$ cat config.mk
export PLATFORM = ihp-sg13g2
export DESIGN_NAME = sdram_tester_flat
export DESIGN_NICKNAME = d
export VERILOG_FILES = /design/src/rtl/sdram_tester_if.sv /design/src/rtl/sdram_tester.sv /design/src/flat_wrapper.sv
export SDC_FILE = /design/constraint.sdc
export NUM_CORES = 1
export LEC_CHECK = 0
export ABC_AREA = 1
export BUFFER_PORTS_ARGS = -buffer_cell sg13g2_buf_2
export CORE_ASPECT_RATIO = 1.2
export CORE_UTILIZATION = 38
export DETAILED_ROUTE_END_ITERATION = 10
export PLACE_DENSITY_LB_ADDON = 0.05
export SYNTH_ARGS = -nofsm -noshare
export SYNTH_HDL_FRONTEND = slang
export SYNTH_SLANG_ARGS = --single-unit
export TNS_END_PERCENT = 1
$ cat constraint.sdc
create_clock -name clk -period 2.6 [get_ports clk]
set_clock_uncertainty 0.2 [all_clocks]
set_input_delay 0.52 -clock clk [delete_from_list [all_inputs] [get_ports clk]]
set_output_delay 0.52 -clock clk [all_outputs]
set_load 0.05 [all_outputs]
$ cat src/rtl/sdram_tester_if.sv
// Request bus between the SDRAM tester (master) and the SDRAM controller (slave).
interface sdram_tester_if #(
  parameter int addrBits = 24,
  parameter int dataBits = 16
);
  logic [addrBits-1:0] addr;
  logic                r;
  logic                w;
  logic [dataBits-1:0] dw;
  logic [dataBits-1:0] dr;
  logic                busy;

  modport master (output addr, r, w, dw, input dr, busy);
  modport slave  (input addr, r, w, dw, output dr, busy);
endinterface

$ cat src/rtl/sdram_tester.sv
// SDRAM bring-up traffic generator: write a pattern over 0..lastAddr, read back, compare.
// Define SDRAM_TESTER_ERRLOG_EN to capture address/expected/got of the first mismatch.
module sdram_tester #(
  parameter int bankBits = 2,
  parameter int rowBits  = 13,
  parameter int colBits  = 9,
  parameter int dataBits = 16,
  parameter logic [bankBits+rowBits+colBits-1:0] lastAddr = '1
) (
  input  logic                                 clk,
  input  logic                                 rstn,
  sdram_tester_if.master                       bus,
  output logic [7:0]                           passes,
  output logic                                 ok,
  output logic                                 fail,
  output logic [bankBits+rowBits+colBits-1:0]  errAddr,
  output logic [dataBits-1:0]                  errExp,
  output logic [dataBits-1:0]                  errGot
);
  localparam int addrBits = bankBits + rowBits + colBits;
  localparam int extBits  = addrBits + 2*dataBits;

  typedef enum logic [2:0] {
    START, WR_REQ, WR_ACK, WR_WAIT, RD_REQ, RD_ACK, RD_WAIT, HALT
  } state_t;

  state_t              state;
  logic                p;
  logic                at_last;
  logic                rd_done;
  logic                mismatch;
  logic [addrBits-1:0] addr_inc;
  logic [dataBits-1:0] exp_rd;
  logic [dataBits-1:0] exp_nxt;

  // Low word xor next word up; anything above 2*dataBits is dropped on purpose.
  function automatic logic [dataBits-1:0] pattern(input logic [addrBits-1:0] a, input logic par);
    logic [extBits-1:0] ext;
    ext = extBits'(a);
    ext = ext ^ (ext >> dataBits);
    return ext[dataBits-1:0] ^ {dataBits{par}};
  endfunction

  assign p        = passes[0];
  assign at_last  = (bus.addr == lastAddr);
  assign addr_inc = bus.addr + addrBits'(1);
  assign exp_rd   = pattern(bus.addr, p);
  assign exp_nxt  = pattern(addr_inc, p);
  assign rd_done  = (state == RD_WAIT) && !bus.busy;
  assign mismatch = (bus.dr != exp_rd);

  always_ff @(posedge clk) begin
    if (!rstn) begin
      state    <= START;
      bus.addr <= '0;
      bus.r    <= 1'b0;
      bus.w    <= 1'b0;
      bus.dw   <= '0;
      passes   <= '0;
      ok       <= 1'b0;
      fail     <= 1'b0;
    end else begin
      case (state)
        // Also covers a reset that landed while the controller was mid-operation.
        START: if (!bus.busy) begin
          bus.addr <= '0;
          bus.w    <= 1'b1;
          bus.dw   <= pattern('0, p);
          state    <= WR_REQ;
        end
        WR_REQ: if (!bus.busy) begin
          bus.w <= 1'b0;
          state <= WR_ACK;
        end
        WR_ACK: state <= WR_WAIT;
        WR_WAIT: if (!bus.busy) begin
          if (at_last) begin
            bus.addr <= '0;
            bus.r    <= 1'b1;
            state    <= RD_REQ;
          end else begin
            bus.addr <= addr_inc;
            bus.w    <= 1'b1;
            bus.dw   <= exp_nxt;
            state    <= WR_REQ;
          end
        end
        RD_REQ: if (!bus.busy) begin
          bus.r <= 1'b0;
          state <= RD_ACK;
        end
        RD_ACK: state <= RD_WAIT;
        RD_WAIT: if (rd_done) begin
          if (mismatch) begin
            fail  <= 1'b1;
            state <= HALT;
          end else if (at_last) begin
            passes <= passes + 8'd1;
            ok     <= ~ok;
            state  <= START;
          end else begin
            bus.addr <= addr_inc;
            bus.r    <= 1'b1;
            state    <= RD_REQ;
          end
        end
        HALT: begin
          bus.r <= 1'b0;
          bus.w <= 1'b0;
          fail  <= 1'b1;
        end
        default: state <= START;
      endcase
    end
  end

`ifdef SDRAM_TESTER_ERRLOG_EN
  always_ff @(posedge clk) begin
    if (!rstn) begin
      errAddr <= '0;
      errExp  <= '0;
      errGot  <= '0;
    end else if (rd_done && mismatch && !fail) begin
      errAddr <= bus.addr;
      errExp  <= exp_rd;
      errGot  <= bus.dr;
    end
  end
`else
  assign errAddr = '0;
  assign errExp  = '0;
  assign errGot  = '0;
`endif

  a_excl: assert property (@(posedge clk) disable iff (!rstn) !(bus.r && bus.w));
  a_range: assert property (@(posedge clk) disable iff (!rstn) bus.addr <= lastAddr);
  a_rd_hold: assert property (@(posedge clk) disable iff (!rstn)
    (bus.r && bus.busy) |=> (bus.r && $stable(bus.addr)));
  a_wr_hold: assert property (@(posedge clk) disable iff (!rstn)
    (bus.w && bus.busy) |=> (bus.w && $stable(bus.addr) && $stable(bus.dw)));
  a_gap: assert property (@(posedge clk) disable iff (!rstn)
    ((bus.r || bus.w) && !bus.busy) |=> !(bus.r || bus.w));
  a_halt: assert property (@(posedge clk) disable iff (!rstn)
    (state == HALT) |=> (state == HALT && fail));
endmodule

$ cat src/flat_wrapper.sv
// flat-port wrapper written by rule: the top's interface ports become plain ports
module sdram_tester_flat 
#(
  parameter int bankBits = 2,
  parameter int rowBits  = 13,
  parameter int colBits  = 9,
  parameter int dataBits = 16,
  parameter logic [bankBits+rowBits+colBits-1:0] lastAddr = '1
)
  (clk, rstn, passes, ok, fail, errAddr, errExp, errGot, bus_addr, bus_r, bus_w, bus_dw, bus_dr, bus_busy);
  sdram_tester_if #(.addrBits((24)), .dataBits(dataBits)) bus_i ();
  input  logic clk;
  input  logic rstn;
  output logic [7:0] passes;
  output logic ok;
  output logic fail;
  output logic [bankBits+rowBits+colBits-1:0] errAddr;
  output logic [dataBits-1:0] errExp;
  output logic [dataBits-1:0] errGot;
  output wire logic [$bits(bus_i.addr)-1:0] bus_addr;
  output wire logic [$bits(bus_i.r)-1:0] bus_r;
  output wire logic [$bits(bus_i.w)-1:0] bus_w;
  output wire logic [$bits(bus_i.dw)-1:0] bus_dw;
  input wire logic [$bits(bus_i.dr)-1:0] bus_dr;
  input wire logic [$bits(bus_i.busy)-1:0] bus_busy;
  assign bus_addr = bus_i.addr;
  assign bus_r = bus_i.r;
  assign bus_w = bus_i.w;
  assign bus_dw = bus_i.dw;
  assign bus_i.dr = bus_dr;
  assign bus_i.busy = bus_busy;
  sdram_tester #(.bankBits(bankBits), .rowBits(rowBits), .colBits(colBits), .dataBits(dataBits), .lastAddr(lastAddr)) u_core (.clk(clk), .rstn(rstn), .bus(bus_i), .passes(passes), .ok(ok), .fail(fail), .errAddr(errAddr), .errExp(errExp), .errGot(errGot));
endmodule
==> implementation parameters, run 1 <==
Parameter                              Value

CTS
  TritonCTS clock tree    done
  Number of sinks handled by clock tree synthesis    55
  Post-CTS clock slew at the launch and capture registers of the worst setup and hold paths    around 0.030 ns
  Number of clock buffers inserted by TritonCTS    9
  Worst-case clock buffer depth    2
  Clock tree root driver cell    buf_8
  Insertion delay of the later-clocked pin in the worst-skew pair    0.18 ns
  Cts hold-fix bufs    0
  H-tree levels    3

Timing
  Number of failing hold endpoints at the final stage    0
  Sum Neg Setup Slack    0 ns
  Final worst setup slack    about 0.19 ns
  Max-fanout violation count    0
  Min Tclk post-route    2.409 ns
  Count of final setup violators    0
  Post-route fraction of the period consumed by the critical path    92.64%
  Worst-Margin Slew    0.2867 ns
  Worst slew margin    88.56%
  Number of max-slew violations in the final report    0
  Fmax    415.2 MHz

Logic synthesis
  Netlist Area Pre-Place    7183 µm²
  Cells taking the most area after synthesis    dfrbpq_1 (38%), xnor2_1 (9.7%), buf_1 (7.1%)
  Count of mapped cells out of synthesis    around 540
  Netlist cell types    31
  Cell type with the highest aggregate area in the netlist    dfrbpq_1
  Sequential fraction of the synthesis area    37.51%
  Mean area per synthesized cell    13.38 µm²
  Dominant register cell in the synthesized netlist    dfrbpq_1
  Flip-flop and latch count after synthesis    55
  Top-area cell type share of the netlist area    37.51%
  Warning count from the yosys run    1

Drt
  DRT Wirelength    16560 µm
  Iteration count of the initial detailed-routing pass    4
  Number of DRC violations after detailed-routing iteration 0    183
  Routed wirelength normalized by instance count    between 20 and 25 µm
  Antenna-violating nets left    0
  Via-to-Cell Ratio    between 5 and 6
  Overall via count from detail_route    3591
  DRC violations left    0

Pwr
  Cell Int Power    1.687 mW
  Leakage power total    628.5 nW
  Switch share    29.46%
  Portion of total power attributed to sequential cells    54.5%
  Worst supply voltage drop on vdd    5.988 mV
  Portion of total power attributed to combinational logic    26.0%
  Cell area power density    between 200 and 300 nW/µm²
  Sw Pwr    0.7048 mW
  Part of the power in the clock network    19.6%

Floorplanning
  Site Rows    39
  Die ar.    29790 µm²
  Number of tap instances    0
  I/O pin count    127
  Height of the chip    185.6 µm
  Starting Density    39.04%
  Floorplan die width    ~160 µm
  Area of the core    around 18000 µm²

Global routing
  Via count of the first global-routing pass    3610
  Total overflow reported by the global router    0
  Wire length of the first global-routing pass    between 20000 and 25000 µm
  Maximum number of pins on one net before global-route repair    9
  Initial antenna violation count    0
  Global-route usage over all layers    7.427%

Setup path
  Critical Path RT    2.46 ns
  Arrival time reported for the critical path endpoint    2.26 ns
  Series of cell instances along the critical path    nand2_2, nor3_2, nand4_1, buf_2, nor3_2, nand3_1, nor3_2, nand3_1, nor3_2, buf_1, buf_1, buf_1, nand4_1, nor2_2, nand2_2, nor2b_2, and2_1, nor3_2
  Startpoint Class    flip-flop
  Max stage delay on crit path    0.21 ns
  Crit Path Max Fanout    5
  Cell mode on critical path    nor3_2
  Cell with the largest stage delay on the worst path    dfrbpq_2
  Crit Path Class    flip-flop to flip-flop
  Endpoint kind of the worst setup timing path    flip-flop

Place
  HPWL Detailed    13720 µm
  Worst setup timing slack at the placement stage    -0.01563 ns
  Count of input and output buffers    70
  Placed Cells incl. Taps    681
  Global placement routability congestion    0.5561

Cells and area
  Count of filler cells inserted in the layout    roughly 1200
  Most common cell after layout, fill and taps aside    buf_2
  Commonest cells after routing, fill and taps aside    buf_2 (77), buf_1 (60), tielo (56)
  Count of placed standard cells in the final layout, fillers left out    approximately 710
  Area overhead of the layout relative to synthesis    20.36%
  Inserted Diodes    0
  Fraction of final layout cells sized beyond drive strength 1    17.30%
  Number of nets in the finished design    731

Worst hold path
  HP Class    flip-flop to flip-flop

Run status
  Outcome    completed

Run
  Max Cap Violations    0
## state kept, by name, summed over array words and instances (netlist names)
signal           cells
u_core.bus.addr     24
u_core.bus.dw       16
u_core.bus.r         1
u_core.bus.w         1
u_core.fail          1
u_core.ok            1
u_core.passes        8
u_core.state         3
## per-layer routing
metal | vias up | GRT usage [%] | routed length (µm)
Metal3 | 79 | 11.89 | 7595
Metal4 | 0 | 0 | 650
Metal2 | 1558 | 18.66 | 8312
Metal1 | 1954 | - | -
Metal5 | - | 0 | 0
## synthesized netlist by cell type (4+ instances only)
library cell  count
a21oi_1          52
buf_1            70
buf_4             4
buf_8             6
dfrbpq_1         55
inv_1            44
nand2_1          54
nand2_2           7
nand2b_1         10
nand3_1          15
nand4_1           9
nor2_1           54
nor2b_1           4
nor3_1           29
nor3_2           11
o21ai_1          28
xnor2_1          48
xor2_1           13
## final timing paths
check                                        from                             to  slack (ns)  cells past startpoint
setup / recovery  u_core.bus.addr[0]$_SDFFE_PN0P_  u_core.passes[5]$_SDFFE_PN0P_        0.19                     18
hold / removal             u_core.ok$_SDFFE_PN0P_         u_core.ok$_SDFFE_PN0P_        0.09                      1
setup reg to reg  u_core.bus.addr[0]$_SDFFE_PN0P_  u_core.passes[5]$_SDFFE_PN0P_        0.19                     18
hold reg to reg            u_core.ok$_SDFFE_PN0P_         u_core.ok$_SDFFE_PN0P_        0.09                      1
## critical path: cells and delay by family, from the launching register on
family | cells | cell delay, ns
buf+inv | 4 | 0.34
flops | 1 | 0.21
simple gates | 14 | 1.53
## through the flow
stage / power (mW) / util (%) / hold slack [ns] / instance area (µm²)
final: 2.392 / 46.99 / 0.08946 / 8646
after global routing: 2.507 / 46.99 / 0.1069 / 8646
after CTS: 2.404 / 46.10 / 0.09344 / 8482
after detailed placement: 1.925 / 44.84 / 0.08505 / 8250
after global placement: 1.924 / 44.84 / 0.08199 / 8250
after floorplan: 1.798 / - / 0.1248 / 7974
## power groups by stage
stage               Sequential [mW]  Combinational (mW)  Clock (mW)
CTS                            1.31               0.609       0.488
detailed placement             1.32               0.608           0
global route                   1.31               0.676       0.519
floorplan                      1.42               0.377           0
finish                         1.30               0.622       0.468
global placement               1.32               0.606           0
## area by class of cell
type	count	area [µm²]	area share [%]
Tie cell	111	805.6	9.318
Timing Repair Buffer	138	1158	13.39
Inverter	47	268.5	3.106
Multi-Input combinational cell	350	3496	40.44
Sequential cell	55	2700	31.23
Clock inverter	1	5.443	0.06296
Clock buffer	9	212.3	2.455
## kinds of logic after synthesis
| kind of cell | Yosys count | synth area share (%) |
|---|---|---|
| DFF | 55 | 37.51 |
| and+or+nand+nor | 204 | 24.96 |
| AOI/OAI and AO/OA | 85 | 11.04 |
| other | 2 | 0.2021 |
| xor gates and xnor gates | 61 | 12.33 |
| buffers and inverters | 130 | 13.97 |
## what timing repair did
| action | 4_1_cts | 5_1_grt |
|---|---|---|
| setup buffers | 2 | 18 |
| gates resized for setup | 0 | 7 |
| pin swaps | 1 | 6 |
| setup endpoints to repair | 5 | 49 |
Power figures use the tool's default switching activity.
==> inputs of run 2 (changes only) <==
Settings changed: CTS_BUF_LIST set to sg13g2_buf_8, PLACE_DENSITY_LB_ADDON 0.05 to 0.1.
==> run 2 against run 1 <==
Effect of this change: via count fell by 2.0%; routed wire length fell by 2.8%; sequential cell count did not move; cell area fell by 1.0%; first-iteration DRC count fell by 0.55%; clock-buffer cell count did not move; critical path type unchanged; utilization fell by 0.48 points; register-to-register slack got worse by 0.02 ns; sequential share of layout area rose by 0.30 points; setup slack got worse by 0.018 ns; hold slack got worse by 0.0062 ns.
==> implementation parameters, run 2 (synthesis gave the netlist of run 1 again) <==
Parameter                              Value

CTS
  H-tree levels    3
  Number of clock buffers inserted by TritonCTS    9
  Worst-case clock buffer depth    2
  Post-CTS clock slew at the launch and capture registers of the worst setup and hold paths    ~0.030 ns
  Number of sinks handled by clock tree synthesis    between 50 and 60
  Clock tree root driver cell    buf_8
  TritonCTS clock tree    done
  Insertion delay of the later-clocked pin in the worst-skew pair    0.18 ns
  Cts hold-fix bufs    0

Setup path
  Cell with the largest stage delay on the worst path    dfrbpq_1
  Endpoint of the worst register-to-register path    u_core.bus.dw[7]$_SDFFE_PN0P_
  Worst R2R Start    u_core.bus.addr[0]$_SDFFE_PN0P_
  Reg2reg path depth    19
  Critical Path Start    u_core.bus.addr[0]$_SDFFE_PN0P_
  Series of cell instances along the critical path    nand3_1, nor3_2, nand4_1, buf_2, nor3_2, nand4_1, buf_2, nor3_2, buf_1, nand4_1, buf_4, nand2b_2, nand2_2, nand2_1, nand2_2, nand2_1, nand2_1, nor2b_2, nor2b_2
  Top delay family on crit path    simple AND/OR/NAND/NOR gates
  Crit path buffers/inverters    4
  Crit Path Max Fanout    6
  Crit Path Class    flip-flop to flip-flop
  Register-to-Register Setup Slack    0.17 ns
  Max stage delay on crit path    0.23 ns
  Endpoint kind of the worst setup timing path    flip-flop
  Startpoint Class    flip-flop
  Arrival time reported for the critical path endpoint    2.29 ns
  Critical Path RT    approximately 2.5 ns

Timing
  Min Tclk post-route    2.427 ns
  Fmax    412.1 MHz
  Worst hold slack    0.08329 ns
  Worst-Margin Slew    around 0.32 ns
  Number of failing hold endpoints at the final stage    0
  Max-fanout violation count    0
  Number of max-slew violations in the final report    0
  Count of final setup violators    0
  Post-route fraction of the period consumed by the critical path    roughly 93%
  Worst slew margin    87.23%

Cells and area
  Post-route cell area    roughly 8600 µm²
  Largest regs    u_core.bus.addr x24, u_core.bus.dw x16, u_core.passes x8
  Commonest cells after routing, fill and taps aside    buf_2 (79), tielo (56), tiehi (55)
  Inserted Diodes    0
  Share of the core filled with cells in the final layout    46.51%
  Largest register FFs    24
  Fraction of final layout cells sized beyond drive strength 1    between 15 and 20%
  Number of nets in the finished design    718
  Count of placed standard cells in the final layout, fillers left out    698
  Most common cell after layout, fill and taps aside    buf_2
  Area overhead of the layout relative to synthesis    19.12%
  Register ranked first by flip-flop count    u_core.bus.addr

Worst hold path
  HP Class    flip-flop to flip-flop
  Worst min-delay path startpoint    u_core.ok$_SDFFE_PN0P_
  Number of stages on the worst hold path    1
  Hold Crit Endpoint    u_core.ok$_SDFFE_PN0P_

Floorplanning
  Floorplan die width    about 160 µm
  Starting Density    between 30 and 40%
  Site Rows    39
  Number of tap instances    0
  I/O pin count    127
  Die ar.    29790 µm²
  Area of the core    18400 µm²
  Height of the chip    185.6 µm

Drt
  Routed length on Metal3    7484 µm
  Uppermost layer routed    Metal4
  Iteration count of the initial detailed-routing pass    4
  Metal2 Wirelength    between 8000 and 9000 µm
  Overall via count from detail_route    about 3500
  Via-to-Cell Ratio    5.042
  Routed wirelength normalized by instance count    23.06 µm
  DRC violations left    0
  Antenna-violating nets left    0
  Routed Metal4 length    287 µm
  Number of DRC violations after detailed-routing iteration 0    182
  DRT Wirelength    ~16000 µm

Place
  Count of input and output buffers    70
  Post-Place Cell Area    8217 µm²
  HPWL Detailed    ~13000 µm
  Global placement routability congestion    0.5529
  Placed Cells incl. Taps    677

Global routing
  Wire length of the first global-routing pass    25010 µm
  Total overflow reported by the global router    0
  Global-route usage over all layers    7.427%
  Maximum number of pins on one net before global-route repair    9
  Via count of the first global-routing pass    3757
  Initial antenna violation count    0

Pwr
  Worst supply voltage drop on vdd    a little under 5 mV
  Cell area power density    277.6 nW/µm²
  Leakage power total    641.2 nW
  Pwr Total    2.376 mW

Run status
  Outcome    completed

Run
  Max Cap Violations    0
## run 2: changes by cell type in the layout (fill, tap and decap cells not counted)
cell      before  now
nor2_2         3    2
dfrbpq_1      52   53
buf_4          0    2
dfrbpq_2       3    2
nor3_2        12   11
nor2_1        53   54
buf_2         77   79
buf_1         60   43
nor3_1        28   29
## run 2: area by class of cell
class | count | area, µm²
clock buffer | 9 | 212.3
clock inverter | 1 | 5.443
fill | 1166 | 9841
inverter | 47 | 268.5
multi-input combinational | 350 | 3485
sequential | 55 | 2698
tie | 111 | 805.6
timing repair buffer | 125 | 1081
## run 2: worst register-to-register path, delay by kind of cell, from the launching register on
| family | cells | stage delay, ns |
|---|---|---|
| buffers and inverters | 4 | 0.47 |
| flip-flops | 1 | 0.23 |
| AND/OR/NAND/NOR | 15 | 1.41 |
## run 2: report_power, final
| group | switching, mW | internal, mW |
|---|---|---|
| Sequential | 0.0605 | 1.25 |
| Combinational | 0.428 | 0.174 |
| Clock | 0.207 | 0.256 |
| Total | 0.695 | 1.68 |
## run 2: metal layers
layer / track usage, % / vias up
Metal1: - / 1925
Metal4: 0 / 0
Metal2: 18.25 / 1556
Metal3: 12.20 / 38
Metal5: 0 / -
## run 2: how the worst max path moves through the flow
stage	endpoint	slack, ns	cells past startpoint
6_report	u_core.bus.dw[7]$_SDFFE_PN0P_	0.17	19
5_1_grt	u_core.bus.dw[7]$_SDFFE_PN0P_	-0.01	19
4_1_cts	u_core.bus.addr[1]$_SDFFE_PN0P_	0.009	14
3_5_place_dp	u_core.bus.addr[1]$_SDFFE_PN0P_	0.04	14
3_3_place_gp	u_core.bus.addr[1]$_SDFFE_PN0P_	0.10	14
2_1_floorplan	u_core.bus.addr[1]$_SDFFE_PN0P_	0.25	17
## run 2: metrics by stage
stage          TNS (ns)  setup WS [ns]
2_1_floorplan         0         0.2454
3_3_place_gp          0         0.1044
3_5_place_dp          0        0.03613
4_1_cts               0       0.008578
5_1_grt        -0.01998       -0.01019
6_report              0         0.1733
## run 2: repair_timing
item                       CTS  global route
gates resized for setup      0             6
setup buffers                0            11
setup endpoints to repair    0            50
==> inputs of run 3 (changes only) <==
--- a/config.mk
+++ b/config.mk
@@ -13,4 +13,5 @@
 export DETAILED_ROUTE_END_ITERATION = 10
 export PLACE_DENSITY_LB_ADDON = 0.1
+export RECOVER_POWER = 50
 export SYNTH_ARGS = -nofsm -noshare
 export SYNTH_HDL_FRONTEND = slang
==> constraint.sdc (replaced) <==
create_clock -name clk -period 2.6 [get_ports clk]
set_clock_uncertainty 0.2 [all_clocks]
set_input_delay 0.26 -clock clk [delete_from_list [all_inputs] [get_ports clk]]
set_output_delay 0.26 -clock clk [all_outputs]
set_load 0.05 [all_outputs]
==> run 3 against run 2 <==
Effect of this change: clock-buffer cell count unchanged; routed wire length is 0.11% higher; first-iteration DRC count fell by 16%; hold slack worse by 0.0071 ns; global-route usage rose by 0.050 points; die area unchanged; setup slack lost 0.019 ns; critical endpoint is now u_core.bus.addr[20]$_SDFFE_PN0P_; power decreased by 0.24%; combinational power hardly changed; non-clock buffer count is 3 higher; sequential cell count did not move.
==> implementation parameters, run 3 (synthesis gave the netlist of run 1 again) <==
Parameter                              Value

Timing
  Final worst setup slack    around 0.15 ns
  Sum Neg Setup Slack    0 ns
  RSZ-0062 raised after global routing    true
  Min Tclk post-route    between 2 and 2.5 ns
  Worst slew margin    86.29%
  Fmax    about 410 MHz
  Number of failing hold endpoints at the final stage    0
  Count of final setup violators    0
  Worst-Margin Slew    0.3438 ns
  Max-fanout violation count    0
  Worst hold slack    0.07622 ns
  Post-route fraction of the period consumed by the critical path    94.07%
  Number of max-slew violations in the final report    0

Drt
  Metal2 Wirelength    roughly 8300 µm
  Iteration count of the initial detailed-routing pass    6
  DRC violations left    0
  Routed Metal4 length    around 190 µm
  Routed wirelength normalized by instance count    22.99 µm
  Number of DRC violations after detailed-routing iteration 0    153
  Routed length on Metal3    7577 µm
  DRT Wirelength    16110 µm
  Antenna-violating nets left    0
  Via-to-Cell Ratio    between 5 and 6
  Overall via count from detail_route    3561

Place
  Count of input and output buffers    70
  HPWL Detailed    13490 µm
  Global placement routability congestion    between 0.5 and 0.6
  Worst setup timing slack at the placement stage    approximately 0.0097 ns

Cells and area
  Commonest cells after routing, fill and taps aside    buf_1 (76), tielo (56), tiehi (55)
  Fraction of final layout cells sized beyond drive strength 1    13.27%
  Largest regs    u_core.bus.addr x24, u_core.bus.dw x16, u_core.passes x8
  Register ranked first by flip-flop count    u_core.bus.addr
  Inserted Diodes    0
  Number of nets in the finished design    721
  Largest register FFs    24
  Most common cell after layout, fill and taps aside    buf_1
  Area overhead of the layout relative to synthesis    18.74%
  Share of the core filled with cells in the final layout    46.36%

Setup path
  Critical Path RT    2.44 ns
  Startpoint Class    flip-flop
  Crit Path Max Fanout    7
  Endpoint kind of the worst setup timing path    flip-flop
  Arrival time reported for the critical path endpoint    around 2.3 ns
  Crit Path Class    flip-flop to flip-flop
  Register-to-Register Setup Slack    between 0.15 and 0.2 ns

Worst hold path
  HP Class    input port to flip-flop

Pwr
  Pwr Total    2.370 mW
  Worst supply voltage drop on vdd    5.832 mV
  Cell area power density    277.9 nW/µm²
  Leakage power total    approximately 640 nW

CTS
  Insertion delay of the later-clocked pin in the worst-skew pair    0.18 ns
  Worst-case clock buffer depth    2
  TritonCTS clock tree    done
  Clock tree root driver cell    buf_8
  Number of clock buffers inserted by TritonCTS    9
  Number of sinks handled by clock tree synthesis    between 50 and 60
  Post-CTS clock slew at the launch and capture registers of the worst setup and hold paths    ~0.030 ns
  H-tree levels    3

Floorplanning
  Die ar.    29790 µm²
  Site Rows    39
  Height of the chip    between 150 and 200 µm
  Floorplan die width    160.5 µm
  Number of tap instances    0
  Area of the core    18400 µm²
  Starting Density    between 30 and 40%
  I/O pin count    127

Run
  Max Cap Violations    0

Global routing
  Global-route usage over all layers    between 7 and 8%
  Wire length of the first global-routing pass    25080 µm
  Maximum number of pins on one net before global-route repair    9
  Initial antenna violation count    0
  Total overflow reported by the global router    0
  Via count of the first global-routing pass    3785

Run status
  Outcome    completed
==> run 3: changes by cell type in the layout (fill, tap and decap cells not counted) <==
cell    previous run  this run
buf_4              2         5
buf_2             79        46
buf_1             43        76
nor4_2             1         0
nor4_1             1         2
==> run 3: per-stage QoR <==
step | instance area, µm² | cells
floorplan | 7974 | 646
global placement | 8210 | 679
detailed placement | 8210 | 679
CTS | 8442 | 690
global route | 8529 | 701
finish | 8529 | 701
==> run 3: routing by layer <==
| layer | up-vias | GRT usage [%] | part of all wire (%) |
|---|---|---|---|
| Metal1 | 1932 | - | - |
| Metal3 | 41 | 12.31 | 47 |
| Metal5 | - | 0 | 0 |
| Metal2 | 1588 | 18.19 | 52 |
| Metal4 | 0 | 0.1396 | 1.2 |
==> run 3: what timing repair did <==
| item | in CTS | in global routing |
|---|---|---|
| setup buffers | 1 | 11 |
| hold endpoints to repair | 0 | 0 |
| gates resized for setup | 0 | 13 |
| hold buffers | 0 | 0 |
| pin swaps | 0 | 7 |
| endpoints found under the setup margin | 2 | 47 |
==> run 3: final cells by class <==
class	instances	area [µm²]
Fill cell	1190	9869
Multi-Input combinational cell	350	3475
Sequential cell	55	2698
Timing Repair Buffer	128	1065
Tie cell	111	805.6
Inverter	47	268.5
Clock buffer	9	212.3
Clock inverter	1	5.443
==> run 3: worst paths after layout <==
kind	start	endpoint	depth (start not counted)
worst max-delay path	u_core.bus.addr[1]$_SDFFE_PN0P_	u_core.bus.addr[20]$_SDFFE_PN0P_	15
worst min-delay path	rstn	u_core.ok$_SDFFE_PN0P_	3
worst max register to register	u_core.bus.addr[1]$_SDFFE_PN0P_	u_core.bus.addr[20]$_SDFFE_PN0P_	15
worst min register to register	u_core.ok$_SDFFE_PN0P_	u_core.ok$_SDFFE_PN0P_	1
==> run 3: critical path, stage by stage (launching register included) <==
cell and delay (ns):
dfrbpq_2 0.24, nand2_2 0.08, nor3_2 0.10, nand4_1 0.12, buf_4 0.12, nor3_2 0.09, nand3_1 0.12, nor3_2 0.16
nand3_1 0.18, nor3_2 0.15, nand3_1 0.16, a21o_1 0.17, nand2_2 0.10, buf_2 0.14, a21oi_1 0.05, nor3_1 0.12
==> run 3: where the power goes <==
group / switching, mW / internal (mW)
registers: 0.0566 / 1.25
logic: 0.433 / 0.171
clock network: 0.204 / 0.256
total: 0.693 / 1.68
